[config.mk]
export PLATFORM = asap7
export DESIGN_NAME = uart_cmd_parser_flat
export DESIGN_NICKNAME = d
export VERILOG_FILES = /design/src/rtl/uart_cmd_parser_if.sv /design/src/rtl/uart_cmd_parser.sv /design/src/flat_wrapper.sv
export SDC_FILE = /design/constraint.sdc
export NUM_CORES = 1
export LEC_CHECK = 0
export BUFFER_PORTS_ARGS = -buffer_cell BUFx2_ASAP7_75t_R
export CAP_MARGIN = 0
export CORE_MARGIN = 2.5
export CORE_UTILIZATION = 30
export CORNER = WC
export CTS_BUF_LIST = BUFx2_ASAP7_75t_R BUFx4_ASAP7_75t_R BUFx8_ASAP7_75t_R
export DETAILED_ROUTE_END_ITERATION = 12
export HOLD_SLACK_MARGIN = 5.0
export PLACE_DENSITY_LB_ADDON = 0.08
export SLEW_MARGIN = 20
export SYNTH_ARGS = -nofsm -noshare
export SYNTH_HDL_FRONTEND = slang
export SYNTH_SLANG_ARGS = --single-unit
[constraint.sdc]
# times in ps, capacitances in fF
create_clock -name clk -period 805 [get_ports clk]
set_input_delay 161 -clock clk [delete_from_list [all_inputs] [get_ports clk]]
set_output_delay 161 -clock clk [all_outputs]
set_load 3 [all_outputs]
[src/rtl/uart_cmd_parser_if.sv]
// Byte-stream and command bundle between the UART receiver, the frame parser and the command consumer.
interface uart_cmd_parser_if #(
    parameter int DATA_W = 8
);
    logic [DATA_W-1:0] rx_data;
    logic              rx_valid;
    logic [DATA_W-1:0] cmd;
    logic              cmd_valid;
    logic              link_ok;
    logic              frame_err;
    logic [7:0]        err_count;

    modport master (
        output rx_data,
        output rx_valid,
        input  cmd,
        input  cmd_valid,
        input  link_ok,
        input  frame_err,
        input  err_count
    );

    modport slave (
        input  rx_data,
        input  rx_valid,
        output cmd,
        output cmd_valid,
        output link_ok,
        output frame_err,
        output err_count
    );
endinterface

[src/rtl/uart_cmd_parser.sv]
// Recognises START/CMD/STOP frames from the UART byte stream, publishes the latched command
// and falls back to a failsafe command when no good frame has arrived for too long.
module uart_cmd_parser #(
    parameter int                DATA_W           = 8,
    parameter logic [DATA_W-1:0] START_BYTE       = 8'h0A,
    parameter logic [DATA_W-1:0] STOP_BYTE        = 8'h08,
    parameter logic [DATA_W-1:0] CMD_MAX          = 8'h0F,
    parameter logic [DATA_W-1:0] FAILSAFE_CMD     = 8'h00,
    parameter int                BYTE_TIMEOUT_CYC = 50000,
    parameter int                LINK_TIMEOUT_CYC = 25000000
) (
    input logic             clk,
    input logic             rst,
    uart_cmd_parser_if.slave bus
);
    localparam int BT_W = $clog2(BYTE_TIMEOUT_CYC) + 1;
    localparam int LT_W = $clog2(LINK_TIMEOUT_CYC) + 1;
    localparam logic [BT_W-1:0] BT_MAX  = BT_W'(BYTE_TIMEOUT_CYC);
    localparam logic [LT_W-1:0] LT_MAX  = LT_W'(LINK_TIMEOUT_CYC);
    localparam logic [LT_W-1:0] LT_FIRE = LT_W'(LINK_TIMEOUT_CYC - 1);

    typedef enum logic [1:0] {
        IDLE,
        WAIT_CMD,
        WAIT_STOP
    } state_t;

    state_t            state;
    logic [DATA_W-1:0] pending;
    logic [DATA_W-1:0] cmd_r;
    logic              cmd_valid_r;
    logic              link_ok_r;
    logic              frame_err_r;
    logic [7:0]        err_count_r;
    logic [BT_W-1:0]   byte_cnt;
    logic [LT_W-1:0]   link_cnt;

    logic is_start;
    logic is_stop;
    logic cmd_legal;
    logic byte_timeout;
    logic good_frame;
    logic bad_frame;

    function automatic logic [7:0] err_inc(input logic [7:0] v);
        return (v == 8'hFF) ? v : v + 8'd1;
    endfunction

    function automatic logic [BT_W-1:0] byte_cnt_inc(input logic [BT_W-1:0] v);
        return (v >= BT_MAX) ? BT_MAX : v + BT_W'(1);
    endfunction

    function automatic logic [LT_W-1:0] link_cnt_inc(input logic [LT_W-1:0] v);
        return (v >= LT_MAX) ? LT_MAX : v + LT_W'(1);
    endfunction

    // A byte arriving in the same cycle as the timeout wins, so the timeout only counts idle cycles.
    always_comb begin
        is_start     = (bus.rx_data == START_BYTE);
        is_stop      = (bus.rx_data == STOP_BYTE);
        cmd_legal    = (bus.rx_data <= CMD_MAX);
        byte_timeout = !bus.rx_valid && (byte_cnt == BT_MAX);
        good_frame   = (state == WAIT_STOP) && bus.rx_valid && is_stop;
        bad_frame    = 1'b0;
        case (state)
            WAIT_CMD:  bad_frame = (bus.rx_valid && !cmd_legal) || byte_timeout;
            WAIT_STOP: bad_frame = (bus.rx_valid && !is_stop) || byte_timeout;
            default:   bad_frame = 1'b0;
        endcase
    end

    always_ff @(posedge clk) begin
        if (rst) begin
            state       <= IDLE;
            pending     <= '0;
            cmd_r       <= FAILSAFE_CMD;
            cmd_valid_r <= 1'b0;
            link_ok_r   <= 1'b0;
            frame_err_r <= 1'b0;
            err_count_r <= 8'd0;
            byte_cnt    <= '0;
            link_cnt    <= '0;
        end else begin
            cmd_valid_r <= 1'b0;
            frame_err_r <= bad_frame;
            if (bad_frame) begin
                err_count_r <= err_inc(err_count_r);
            end

            case (state)
                IDLE: begin
                    byte_cnt <= '0;
                    if (bus.rx_valid && is_start) begin
                        state <= WAIT_CMD;
                    end
                end
                WAIT_CMD: begin
                    if (bus.rx_valid) begin
                        byte_cnt <= '0;
                        if (cmd_legal) begin
                            pending <= bus.rx_data;
                            state   <= WAIT_STOP;
                        end else begin
                            state <= IDLE;
                        end
                    end else if (byte_timeout) begin
                        byte_cnt <= '0;
                        state    <= IDLE;
                    end else begin
                        byte_cnt <= byte_cnt_inc(byte_cnt);
                    end
                end
                WAIT_STOP: begin
                    if (bus.rx_valid) begin
                        byte_cnt <= '0;
                        // A START in place of STOP is taken as the beginning of a fresh frame.
                        if (is_stop) begin
                            state <= IDLE;
                        end else if (is_start) begin
                            state <= WAIT_CMD;
                        end else begin
                            state <= IDLE;
                        end
                    end else if (byte_timeout) begin
                        byte_cnt <= '0;
                        pending  <= '0;
                        state    <= IDLE;
                    end else begin
                        byte_cnt <= byte_cnt_inc(byte_cnt);
                    end
                end
                default: begin
                    byte_cnt <= '0;
                    state    <= IDLE;
                end
            endcase

            // A good frame takes priority over a watchdog expiry in the same cycle.
            if (good_frame) begin
                cmd_r       <= pending;
                cmd_valid_r <= 1'b1;
                link_ok_r   <= 1'b1;
                link_cnt    <= '0;
            end else begin
                link_cnt <= link_cnt_inc(link_cnt);
                if (link_ok_r && (link_cnt == LT_FIRE)) begin
                    link_ok_r   <= 1'b0;
                    cmd_r       <= FAILSAFE_CMD;
                    cmd_valid_r <= 1'b1;
                end
            end
        end
    end

    assign bus.cmd       = cmd_r;
    assign bus.cmd_valid = cmd_valid_r;
    assign bus.link_ok   = link_ok_r;
    assign bus.frame_err = frame_err_r;
    assign bus.err_count = err_count_r;
endmodule

[src/flat_wrapper.sv]
// flat-port wrapper written by rule: the top's interface ports become plain ports
module uart_cmd_parser_flat 
#(
    parameter int                DATA_W           = 8,
    parameter logic [DATA_W-1:0] START_BYTE       = 8'h0A,
    parameter logic [DATA_W-1:0] STOP_BYTE        = 8'h08,
    parameter logic [DATA_W-1:0] CMD_MAX          = 8'h0F,
    parameter logic [DATA_W-1:0] FAILSAFE_CMD     = 8'h00,
    parameter int                BYTE_TIMEOUT_CYC = 50000,
    parameter int                LINK_TIMEOUT_CYC = 25000000
)
  (clk, rst, bus_rx_data, bus_rx_valid, bus_cmd, bus_cmd_valid, bus_link_ok, bus_frame_err, bus_err_count);
  uart_cmd_parser_if #(.DATA_W(DATA_W)) bus_i ();
  input logic clk;
  input logic rst;
  input wire logic [$bits(bus_i.rx_data)-1:0] bus_rx_data;
  input wire logic [$bits(bus_i.rx_valid)-1:0] bus_rx_valid;
  output wire logic [$bits(bus_i.cmd)-1:0] bus_cmd;
  output wire logic [$bits(bus_i.cmd_valid)-1:0] bus_cmd_valid;
  output wire logic [$bits(bus_i.link_ok)-1:0] bus_link_ok;
  output wire logic [$bits(bus_i.frame_err)-1:0] bus_frame_err;
  output wire logic [$bits(bus_i.err_count)-1:0] bus_err_count;
  assign bus_i.rx_data = bus_rx_data;
  assign bus_i.rx_valid = bus_rx_valid;
  assign bus_cmd = bus_i.cmd;
  assign bus_cmd_valid = bus_i.cmd_valid;
  assign bus_link_ok = bus_i.link_ok;
  assign bus_frame_err = bus_i.frame_err;
  assign bus_err_count = bus_i.err_count;
  uart_cmd_parser #(.DATA_W(DATA_W), .START_BYTE(START_BYTE), .STOP_BYTE(STOP_BYTE), .CMD_MAX(CMD_MAX), .FAILSAFE_CMD(FAILSAFE_CMD), .BYTE_TIMEOUT_CYC(BYTE_TIMEOUT_CYC), .LINK_TIMEOUT_CYC(LINK_TIMEOUT_CYC)) u_core (.clk(clk), .rst(rst), .bus(bus_i));
endmodule
==> summary.txt, run 1 <==
Critical path
  • WP data required: 876 ps
  • CP most frequent cell: OR4x1
  • Critical path cell sequence: OR5x1 > OR4x1 > OR4x1 > OR3x1 > XOR2x2 > AO21x1
  • R2r setup slk: 257 ps
  • Worst Setup Path Type: reg2reg
  • Crit path launch: u_core.link_cnt[0]
  • Slowest cell on crit path: DFFHQNx1
  • CP peak stage delay: 107 ps
  • Worst r2r path cells: 6
  • Critical path peak fanout: 6
  • Worst setup EP type: flop
  • Critical R2R Launch: u_core.link_cnt[0]
  • Worst setup SP type: flop
  • Worst reg2reg endpoint: u_core.link_cnt[22]
  • Crit path to: u_core.link_cnt[22]
  • Critical Path AT: 619 ps

Floorplanning
  • Die W: 17.6 µm
  • Vert. Die Dim: 17.6 µm
  • Core ar.: approximately 150 µm²
  • Initial Utilization: 31.2%
  • Die area: 309 µm²
  • IO Count: 30
  • # rows: 45

Cells and area
  • Ant diodes: 0
  • Area of the multi-input gates: between 20 and 25 µm²
  • FILL cells: 720
  • Final #Nets: 400
  • Layout cell share with drive strength beyond 1: 31.0%
  • Synthesis-to-finish area growth: 12.4%
  • FF+latch area: ~21 µm²

Run
  • Number of max-cap violations: 0

CTS
  • CTS Sinks: between 70 and 80
  • Number of buffers created by CTS: 9
  • Clk buf depth: 2
  • Clock-pin slew on the worst setup and hold paths: 34 ps
  • H-tree depth: 3
  • Post-CTS Setup Inserts: 0
  • CTS tree: done
  • Post-CTS sizing: 0
  • CTS root buffer: BUFx4
  • Insertion delay of the later-clocked pin in the worst-skew pair: around 92 ps
  • CTS Hold Buffers Added: 0

Timing
  • Clock Skew: 6.33 ps
  • Fmax achieved: 1.83 GHz
  • Final Hold Fails: 0
  • Fin. max-slew vios: 0
  • Tcrit/Tclk final: 68.0%
  • Slew HR: 40.9%
  • Worst Tran Pin Value: 189 ps
  • Final setup fails: 0
  • Tmin final: between 500 and 600 ps
  • Final hold slack: between 70 and 80 ps
  • RSZ-0062 raised after global routing: false
  • Setup TNS: 0 ps

Logic synthesis
  • Post-Syn Area: 47.5 µm²
  • Xor/xnor share of the synthesized area: 6.81%
  • Ys async rst share: 0%
  • Syn_area_per_cell: between 0.1 and 0.15 µm²
  • Fraction of the mapped netlist area in adder cells: 0%
  • Simple-gate share of the synthesized area: ~30%
  • #FFs+latches synth: 72
  • Synth top area cells: DFFHQNx1 (44%), OR3x1 (5.7%), AND3x1 (4.0%)
  • Synth warn: 1
  • Count of different cell masters after synthesis: 31
  • Synth Instances: 355
  • Cell taking the most area after synthesis: DFFHQNx1
  • Main flop type after synthesis: DFFHQNx1
  • Post-synthesis compound-gate area fraction: 14.7%
  • Largest family of logic cells by synthesized area: simple AND/OR/NAND/NOR gates
  • Area share of the largest cell type after synthesis: 44.2%
  • Sequential share of the synthesized area: between 40% and 50%

Routing
  • Router iterations before antenna repair: 4
  • Wirelength, routed: 844 µm
  • Via density: about 6.2
  • Via count: 2998
  • Initial DRC count: 49
  • Wirelength per Cell: ~1.7 µm
  • # DRC: 0
  • Final ANT Viol Nets: 0

Hold path
  • HP Class: reg2reg

Global route
  • Largest net degree at the start of global routing: 18
  • GRT Residual Overflow: 0
  • Vias in the first global route: 2846
  • First-pass GRT wire length: 1.35 mm
  • All-Layer GR Usage: 3.44%

Status
  • Status: finished, final reports clean

Placement
  • Detail Placement HPWL: 623 µm
  • Final GP Congestion: 0.494
  • # port buffers: 29

Power and ir drop
  • PD cells: 2740 nW/µm²
  • Worst vdd ir: 0.849 mV
  • Leak: 660 nW
==> how the worst min path moves through the flow <==
stage,startpoint,endpoint,slack (ps),depth (start not counted)
after global routing,u_core.pending[5],u_core.pending[5],82,1
after floorplan,u_core.pending[4],u_core.pending[4],77,1
after CTS,u_core.pending[6],u_core.pending[6],81,1
after detailed placement,u_core.pending[4],u_core.pending[4],80,1
final,u_core.pending[6],u_core.pending[6],80,1
after global placement,u_core.pending[4],u_core.pending[4],80,1
==> worst max-delay path: cells and delay by family, from the launching register on <==
kind | cells | cell delay [ps]
AND/OR/NAND/NOR | 4 | 336
XOR/XNOR | 1 | 53
AO/OA/AOI/OAI | 1 | 28
flip-flops | 1 | 107
==> synth_stat cells, drive strengths merged (4+ instances only) <==
| cell | count |
|---|---|
| OAI21 | 13 |
| OR4 | 14 |
| OR2 | 20 |
| XOR2 | 13 |
| NAND2 | 19 |
| AOI21 | 12 |
| OR3 | 31 |
| OR5 | 4 |
| AND4 | 4 |
| XNOR2 | 7 |
| OA21 | 11 |
| NOR2 | 14 |
| AND3 | 22 |
| AND5 | 4 |
| BUF | 7 |
| AO21 | 15 |
| INV | 38 |
| AO22 | 6 |
| DFFHQN | 72 |
| AND2 | 21 |
==> cell usage in the layout, fill, tap and decap left out, types with 2 or more instances in the layout <==
| cell type | instances |
|---|---|
| BUFx8 | 2 |
| OR5x1 | 2 |
| NAND2x1 | 19 |
| AND3x1 | 22 |
| AO21x1 | 15 |
| BUFx2 | 31 |
| XNOR2x2 | 6 |
| AO22x1 | 6 |
| OR5x2 | 2 |
| AOI21x1 | 12 |
| OR2x2 | 20 |
| OA21x2 | 11 |
| TIELOx1 | 2 |
| NOR2x1 | 14 |
| INVx2 | 2 |
| OAI21x1 | 13 |
| AND2x2 | 21 |
| XOR2x2 | 12 |
| OA211x2 | 3 |
| OR4x1 | 13 |
| BUFx4 | 9 |
| AND4x1 | 3 |
| DFFHQNx1 | 72 |
| OR3x1 | 31 |
| AND5x1 | 4 |
| INVx1 | 38 |
==> cell type report <==
type | instances | share of cell area, %
sequential | 72 | 39.3
tie | 2 | 0.164
tap | 90 | 4.91
clock inverter | 3 | 0.355
inverter | 38 | 3.11
multi-input combinational | 237 | 45.5
clock buffer | 13 | 2.65
timing repair buffer | 29 | 3.96
==> routing by layer <==
metal / wire length (µm) / vias to the layer above / GRT usage [%] / part of all wire [%]
M6: 0 / 0 / 0 / 0
M7: 0 / - / 0 / 0
M1: - / 1275 / - / -
M2: 386 / 1626 / 7.39 / 46
M5: 33 / 0 / 1.25 / 3.9
M4: 52 / 29 / 2.05 / 6.2
M3: 373 / 68 / 6.21 / 44
==> registers in the layout, indices dropped and copies added (netlist names) <==
name                  cells
u_core.byte_cnt          17
u_core.bus.err_count      8
u_core.bus.frame_err      1
u_core.link_cnt          26
u_core.bus.cmd_valid      1
u_core.pending            8
u_core.bus.link_ok        1
u_core.state              2
u_core.bus.cmd            8
==> where the power goes <==
part	total, W	internal, W	switching [W]
registers	0.0000862	0.0000843	0.00000171
clock network	0.0000530	0.0000250	0.0000280
logic	0.00000734	0.00000355	0.00000335
==> per-stage QoR <==
stage	instances	cell area, µm²	utilization (%)	worst slack (ps)	total power (W)
CTS	484	53.4	35.1	253	0.000148
floorplan	356	47.6	-	283	0.0000953
detailed placement	468	51.8	34.0	233	0.0000968
global route	484	53.4	35.1	238	0.000151
global placement	468	51.8	34.0	230	0.0000968
finish	484	53.4	35.1	257	0.000146
==> cells by family after synthesis <==
group,Yosys count
simple gates,154
flops,72
compound gates,63
buf+inv,45
xor+xnor,20
other cells,1
Power figures use the tool's default switching activity.
==> run 2, diff against run 1 <==
- ABC_AREA: not set -> 1
- clock period: 805 -> 490 ps (I/O delays scaled with it)
==> summary.txt, run 2 <==
CTS
  • H-tree depth: 3 (unchanged)
  • Insertion delay of the later-clocked pin in the worst-skew pair: 93 ps (about the same)
  • CTS Hold Buffers Added: 0 (unchanged)
  • CTS tree: done
  • Clock-pin slew on the worst setup and hold paths: 36 ps (about the same)
  • Clk buf depth: 2 (unchanged)
  • Post-CTS Setup Inserts: 0 (unchanged)
  • CTS Sinks: 72 (unchanged)
  • Number of buffers created by CTS: 9 (unchanged)
  • Post-CTS sizing: 0 (unchanged)
  • CTS root buffer: BUFx4

Logic synthesis
  • Area share of the largest cell type after synthesis: 33.7% (-10 points)
  • Post-Syn Area: 62.2 µm² (+31%)
  • Syn_area_per_cell: 0.128 µm² (-4.8%)
  • #FFs+latches synth: 72 (unchanged)
  • Synth top area cells: DFFHQNx1 (34%), NAND2x1 (7.6%), NOR2x1 (7.6%)
  • Main flop type after synthesis: DFFHQNx1
  • Top post-synthesis cells by count: DFFHQNx1 (72), INVx1 (62), NAND2x1 (54), NOR2x1 (54), AOI21x1 (38)
  • Cell taking the most area after synthesis: DFFHQNx1
  • Synth warn: 1 (unchanged)
  • Count of different cell masters after synthesis: 30 (-3.2%)
  • Most frequent cell after synthesis: DFFHQNx1
  • Sequential share of the synthesized area: 33.7% (-10 points)
  • Synth Instances: 488 (+37%)
  • Ys async rst share: 0% (unchanged)

Power and ir drop
  • Worst vdd ir: 1.14 mV (+34%)
  • Leak: 795 nW (+21%)
  • Total power draw: 0.000242 W (+66%)
  • PD cells: 3540 nW/µm² (+29%)

Cells and area
  • Final core utilization: 34.0% (-1.1 points)
  • FF+latch area: 21.0 µm² (unchanged)
  • Area of the multi-input gates: 36.8 µm² (+51%)
  • Max reg flops: 26 (unchanged)
  • FILL cells: 978 (+36%)
  • Ant diodes: 0 (unchanged)
  • Most flop-heavy register: u_core.link_cnt
  • Final #Nets: 538 (+35%)
  • Most common cell after layout, fill and taps aside: DFFHQNx1
  • Regs by FF count: u_core.link_cnt (26), u_core.byte_cnt (17)
  • Layout cell share with drive strength beyond 1: 28.2% (-2.8 points)
  • Synthesis-to-finish area growth: 10.2%
  • Most frequent cells in the layout: DFFHQNx1 (72), INVx1 (62), NOR2x1 (54), NAND2x1 (54), BUFx2 (40)

Hold path
  • Worst Hold Depth: 3 (+2)
  • Hold Path Origin: bus_rx_data[3]
  • HP Class: in2reg
  • Worst Hold Endpoint: u_core.pending[3]

Critical path
  • Critical path peak fanout: 9 (+3)
  • Critical Path AT: 503 ps (-116 ps)
  • Worst Setup Path Type: reg2reg
  • WP data required: 557 ps (-319 ps)
  • Worst setup SP type: flop
  • Worst r2r path cells: 6 (unchanged)
  • Critical path cell sequence: NAND2x1 > NOR3x1 > NAND3x1 > AND3x1 > NAND2x2 > AOI21x1
  • Slowest cell on crit path: DFFHQNx1
  • Worst reg2reg endpoint: u_core.byte_cnt[12]
  • Worst setup EP type: flop
  • Critical R2R Launch: u_core.byte_cnt[0]
  • R2r setup slk: 54 ps (-203 ps)
  • CP peak stage delay: 104 ps (-3 ps)

Timing
  • Setup ws final: 54.4 ps (-203 ps)
  • Setup TNS: 0 ps (unchanged)
  • Final Hold Fails: 0 (unchanged)
  • Tcrit/Tclk final: 88.9% (+21 points)
  • Tmin final: 436 ps (-112 ps)
  • RSZ-0062 raised after global routing: false
  • Final setup fails: 0 (unchanged)
  • Worst Tran Pin Value: 158 ps (-31.1 ps)
  • Slew HR: 50.6% (+9.7 points)
  • Fmax achieved: 2.30 GHz (+26%)
  • Fin. max-slew vios: 0 (unchanged)
  • Clock Skew: 7.31 ps (+0.971 ps)

Floorplanning
  • Die area: 376 µm² (+22%)
  • Die W: 19.4 µm (+10%)
  • Core ar.: 202 µm² (+32%)
  • Vert. Die Dim: 19.4 µm (+10%)
  • IO Count: 30 (unchanged)
  • # rows: 52 (+16%)
  • Initial Utilization: 30.9% (-0.37 points)

Routing
  • Via count: 3746 (+25%)
  • Router iterations before antenna repair: 3 (-1)
  • Wirelength per Cell: 1.78 µm (+1.8%)
  • Final ANT Viol Nets: 0 (unchanged)
  • Initial DRC count: 65 (+33%)
  • # DRC: 0 (unchanged)
  • Wirelength, routed: 1.13 mm (+34%)
  • Via density: 5.89 (-4.9%)

Status
  • Status: finished, final reports clean

Global route
  • GRT Residual Overflow: 0 (unchanged)
  • All-Layer GR Usage: 3.76% (+0.31 points)
  • Largest net degree at the start of global routing: 14 (-4)
  • Vias in the first global route: 3691 (+30%)
  • First-pass GRT wire length: 1.82 mm (+35%)

Placement
  • # port buffers: 29 (unchanged)
  • Worst slack at placement: 57.6 ps (-176 ps)
  • Final GP Congestion: 0.536 (+8.6%)
  • Detail Placement HPWL: 888 µm (+43%)

Run
  • Number of max-cap violations: 0 (unchanged)
run 2: cell families after synthesis:
kind of cell	count (synthesis)	share of synthesized area [%]
xor+xnor	27	6.96
simple gates	215	35.4
buf+inv	83	6.98
flops	72	33.7
compound gates	90	16.9
other cells	1	0.0703
run 2: worst max path at each step:
stage               slack [ps]                       to  cells after the start                 from
floorplan                   92       u_core.link_cnt[3]                     10  u_core.link_cnt[11]
global placement            58  u_core.bus.err_count[6]                      9         bus_rx_valid
detailed placement          58      u_core.link_cnt[13]                      9       bus_rx_data[0]
CTS                         53      u_core.byte_cnt[12]                      6   u_core.byte_cnt[0]
global route                35      u_core.byte_cnt[12]                      6   u_core.byte_cnt[0]
finish                      54      u_core.byte_cnt[12]                      6   u_core.byte_cnt[0]
run 2: layout make-up:
cell class                      instances  share of cell area [%]
Timing Repair Buffer                   37                    3.93
Tap cell                              104                    4.42
Clock inverter                          3                   0.298
Clock buffer                           13                    1.91
Sequential cell                        72                    30.6
Multi-Input combinational cell        332                    53.7
Tie cell                                2                   0.128
Inverter                               73                    4.93
run 2: metrics by stage:
stage	hold slack [ps]	std cells	cell area, µm²
CTS	25.6	636	68.6
global route	22.7	636	68.6
finish	31.6	636	68.6
global placement	87.1	620	67.0
floorplan	82.9	489	62.3
detailed placement	86.4	620	67.0
run 2: critical path, delay by kind of cell, from the launching register on:
kind | cells | cell delay, ps
DFF | 1 | 104
and+or+nand+nor | 5 | 273
AOI/OAI and AO/OA | 1 | 31
run 2: where the power goes:
part           internal, W  total [W]  switching, W
Combinational   0.00000599  0.0000163    0.00000977
Sequential        0.000138   0.000141    0.00000258
Clock            0.0000375  0.0000856     0.0000480
run 2: layer usage:
metal / GRT usage, % / wire (µm) / vias up
M4: 1.91 / 69 / 29
M2: 7.56 / 456 / 2019
M5: 1.07 / 31 / 0
M7: 0 / 0 / -
M1: - / - / 1624
M6: 0 / 0 / 0
M3: 7.68 / 571 / 74
==> run 3, diff against run 2 <==
- CTS_BUF_LIST: BUFx2_ASAP7_75t_R BUFx4_ASAP7_75t_R BUFx8_ASAP7_75t_R -> BUFx8_ASAP7_75t_R BUFx16f_ASAP7_75t_R
- REMOVE_ABC_BUFFERS: not set -> 1
- SKIP_CTS_REPAIR_TIMING: not set -> 1
==> summary.txt, run 3 (synthesized netlist as in run 2, its figures left out) <==
Status
  • Status: finished, final reports clean

Routing
  • Router iterations before antenna repair: 4 (+1)
  • Via density: 5.88 (-0.11%)
  • # DRC: 0 (unchanged)
  • M3 routed WL: 534 µm (-6.5%)
  • Wirelength per Cell: 1.76 µm (-0.93%)
  • Initial DRC count: 45 (-31%)
  • M2 wire length: 478 µm (+4.8%)
  • Wirelength, routed: 1.12 mm (-1.2%)
  • M4 wire len: 75 µm (+8.7%)
  • Via count: 3730 (-0.43%)
  • Final ANT Viol Nets: 0 (unchanged)

Critical path
  • R2r setup slk: 38 ps (-17 ps)
  • Worst r2r path cells: 8 (+2)
  • Critical path peak fanout: 9 (unchanged)
  • Worst setup EP type: flop
  • Slowest cell on crit path: DFFHQNx1
  • Worst path top cell family by delay: simple AND/OR/NAND/NOR gates
  • Critical path cell sequence: INVx1 > NOR2x1 > NAND2x1 > NOR2x1 > NAND3x1 > AND3x1 > NAND2x2 > AOI21x1
  • Worst Setup Path Type: reg2reg
  • Critical Path AT: 504 ps (about the same)
  • WP buf/inv: 1 (+1)
  • WP data required: 542 ps (-15 ps)
  • Worst reg2reg endpoint: u_core.byte_cnt[13]
  • Critical R2R Launch: u_core.byte_cnt[12]
  • CP peak stage delay: 99 ps (-5 ps)
  • Worst setup SP type: flop
  • CP most frequent cell: NOR2x1

Power and ir drop
  • Comb pwr share: 5.2% (-1.5 points)
  • Seq pwr share: 46.1% (-12 points)
  • Int Pwr: 0.000242 W (+33%)
  • Clock share of power: 48.7% (+13 points)
  • Worst vdd ir: 2.19 mV (+93%)
  • Sw Ratio: 21.0% (-3.9 points)
  • PD cells: 4390 nW/µm² (+24%)
  • Leak: 830 nW (+4.4%)
  • Sw power: 0.0000646 W (+7.0%)

Cells and area
  • Most common cell after layout, fill and taps aside: DFFHQNx1
  • Synthesis-to-finish area growth: 12.5%
  • Max reg flops: 26 (unchanged)
  • Regs by FF count: u_core.link_cnt (26), u_core.byte_cnt (17)
  • Ant diodes: 0 (unchanged)
  • FF+latch area: 21.0 µm² (unchanged)
  • Most flop-heavy register: u_core.link_cnt
  • Most frequent cells in the layout: DFFHQNx1 (72), INVx1 (62), NOR2x1 (54), NAND2x1 (54), AOI21x1 (38)
  • Area of the multi-input gates: 36.8 µm² (unchanged)
  • Final #Nets: 536 (-0.37%)
  • Non-filler cells, final: 634 (-0.31%)
  • Layout cell share with drive strength beyond 1: 27.9% (-0.27 points)
  • FILL cells: 985 (+0.72%)

Timing
  • RSZ-0062 raised after global routing: false
  • Tmin final: 452 ps (+16.5 ps)
  • Fin. max-slew vios: 0 (unchanged)
  • Fmax achieved: 2.21 GHz (-3.7%)
  • Worst Tran Pin Value: 158 ps (+0.0941 ps)
  • Clock Skew: 4.57 ps (-2.74 ps)
  • Tcrit/Tclk final: 92.3% (+3.4 points)
  • Slew HR: 50.5% (about the same)
  • Setup TNS: 0 ps (unchanged)
  • Final setup fails: 0 (unchanged)
  • Final Hold Fails: 0 (unchanged)

Hold path
  • HP Class: in2reg
  • Worst Hold Depth: 3 (unchanged)
  • Worst Hold Endpoint: u_core.pending[3]
  • Hold Path Origin: bus_rx_data[3]

Global route
  • GRT Residual Overflow: 0 (unchanged)
  • Largest net degree at the start of global routing: 16 (+2)
  • First-pass GRT wire length: 1.84 mm (+0.88%)
  • All-Layer GR Usage: 3.73% (-0.024 points)
  • Vias in the first global route: 3690 (-0.027%)

Placement
  • Detail Placement HPWL: 875 µm (-1.5%)
  • # port buffers: 29 (unchanged)
  • Placed insts: 618 (-0.32%)
  • Final GP Congestion: 0.519 (-3.3%)

Floorplanning
  • Core ar.: 202 µm² (unchanged)
  • Die area: 376 µm² (unchanged)
  • IO Count: 30 (unchanged)
  • Die W: 19.4 µm (unchanged)
  • # rows: 52 (unchanged)
  • Initial Utilization: 30.9% (unchanged)
  • Vert. Die Dim: 19.4 µm (unchanged)

CTS
  • H-tree depth: 3 (unchanged)
  • Insertion delay of the later-clocked pin in the worst-skew pair: 76 ps (-17 ps)
  • Clock-pin slew on the worst setup and hold paths: 25 ps (-11 ps)
  • Number of buffers created by CTS: 9 (unchanged)
  • CTS Sinks: 72 (unchanged)
  • CTS root buffer: BUFx8
  • CTS tree: done
  • Clk buf depth: 2 (unchanged)

Run
  • Number of max-cap violations: 0 (unchanged)
## run 3: changes by cell type in the layout (fill, tap and decap cells not counted), sizes merged
cell	previous run	this run
INV	76	74
## run 3: worst max path at each step
stage                                    from                  end  slack [ps]  depth (start not counted)
final                     u_core.byte_cnt[12]  u_core.byte_cnt[13]          38                          8
after CTS                 u_core.byte_cnt[12]  u_core.byte_cnt[13]          29                          8
after global placement    u_core.byte_cnt[12]  u_core.byte_cnt[12]          39                          8
after floorplan                bus_rx_data[0]  u_core.link_cnt[23]          57                          9
after detailed placement  u_core.byte_cnt[12]  u_core.byte_cnt[13]          34                          8
after global routing      u_core.byte_cnt[12]  u_core.byte_cnt[13]           6                          8
## run 3: area by class of cell
type | count | share of cell area [%]
multi-input combinational | 332 | 52.6
clock inverter | 1 | 0.0833
tap | 104 | 4.33
inverter | 73 | 4.83
timing repair buffer | 35 | 3.64
sequential | 72 | 30.0
tie | 2 | 0.125
clock buffer | 15 | 4.37
## run 3: tightest hold or removal path, delay by kind of cell
| kind | cells | cell delay [ps] |
|---|---|---|
| AO/OA/AOI/OAI | 1 | 12 |
| buffers and inverters | 2 | 39 |
## run 3: power by group through the flow
stage	Sequential, W	Combinational (W)	Clock (W)
finish	0.000142	0.0000160	0.000150
global route	0.000142	0.0000171	0.000157
CTS	0.000142	0.0000162	0.000153
detailed placement	0.000146	0.0000162	0
global placement	0.000146	0.0000162	0
floorplan	0.000146	0.0000122	0
## run 3: routing by layer
metal  share of wire [%]  global-route usage (%)  up-vias
M1                     -                       -     1620
M2                    43                    8.06     2014
M3                    48                    7.18       76
M4                   6.7                    2.04       20
M5                   2.3                   0.908        0
M6                     0                       0        0
M7                     0                       0        -
## run 3: metrics by stage
stage	utilization (%)	total power (W)	hold WS (ps)	cell area [µm²]	worst slack [ps]
after global routing	34.7	0.000316	50.0	70.0	5.84
after detailed placement	33.2	0.000162	87.1	66.9	34.4
final	34.7	0.000307	51.5	70.0	37.8
after global placement	33.2	0.000162	86.6	66.9	38.8
after floorplan	-	0.000158	82.9	61.3	57.0
after CTS	34.7	0.000311	49.0	70.0	29.3
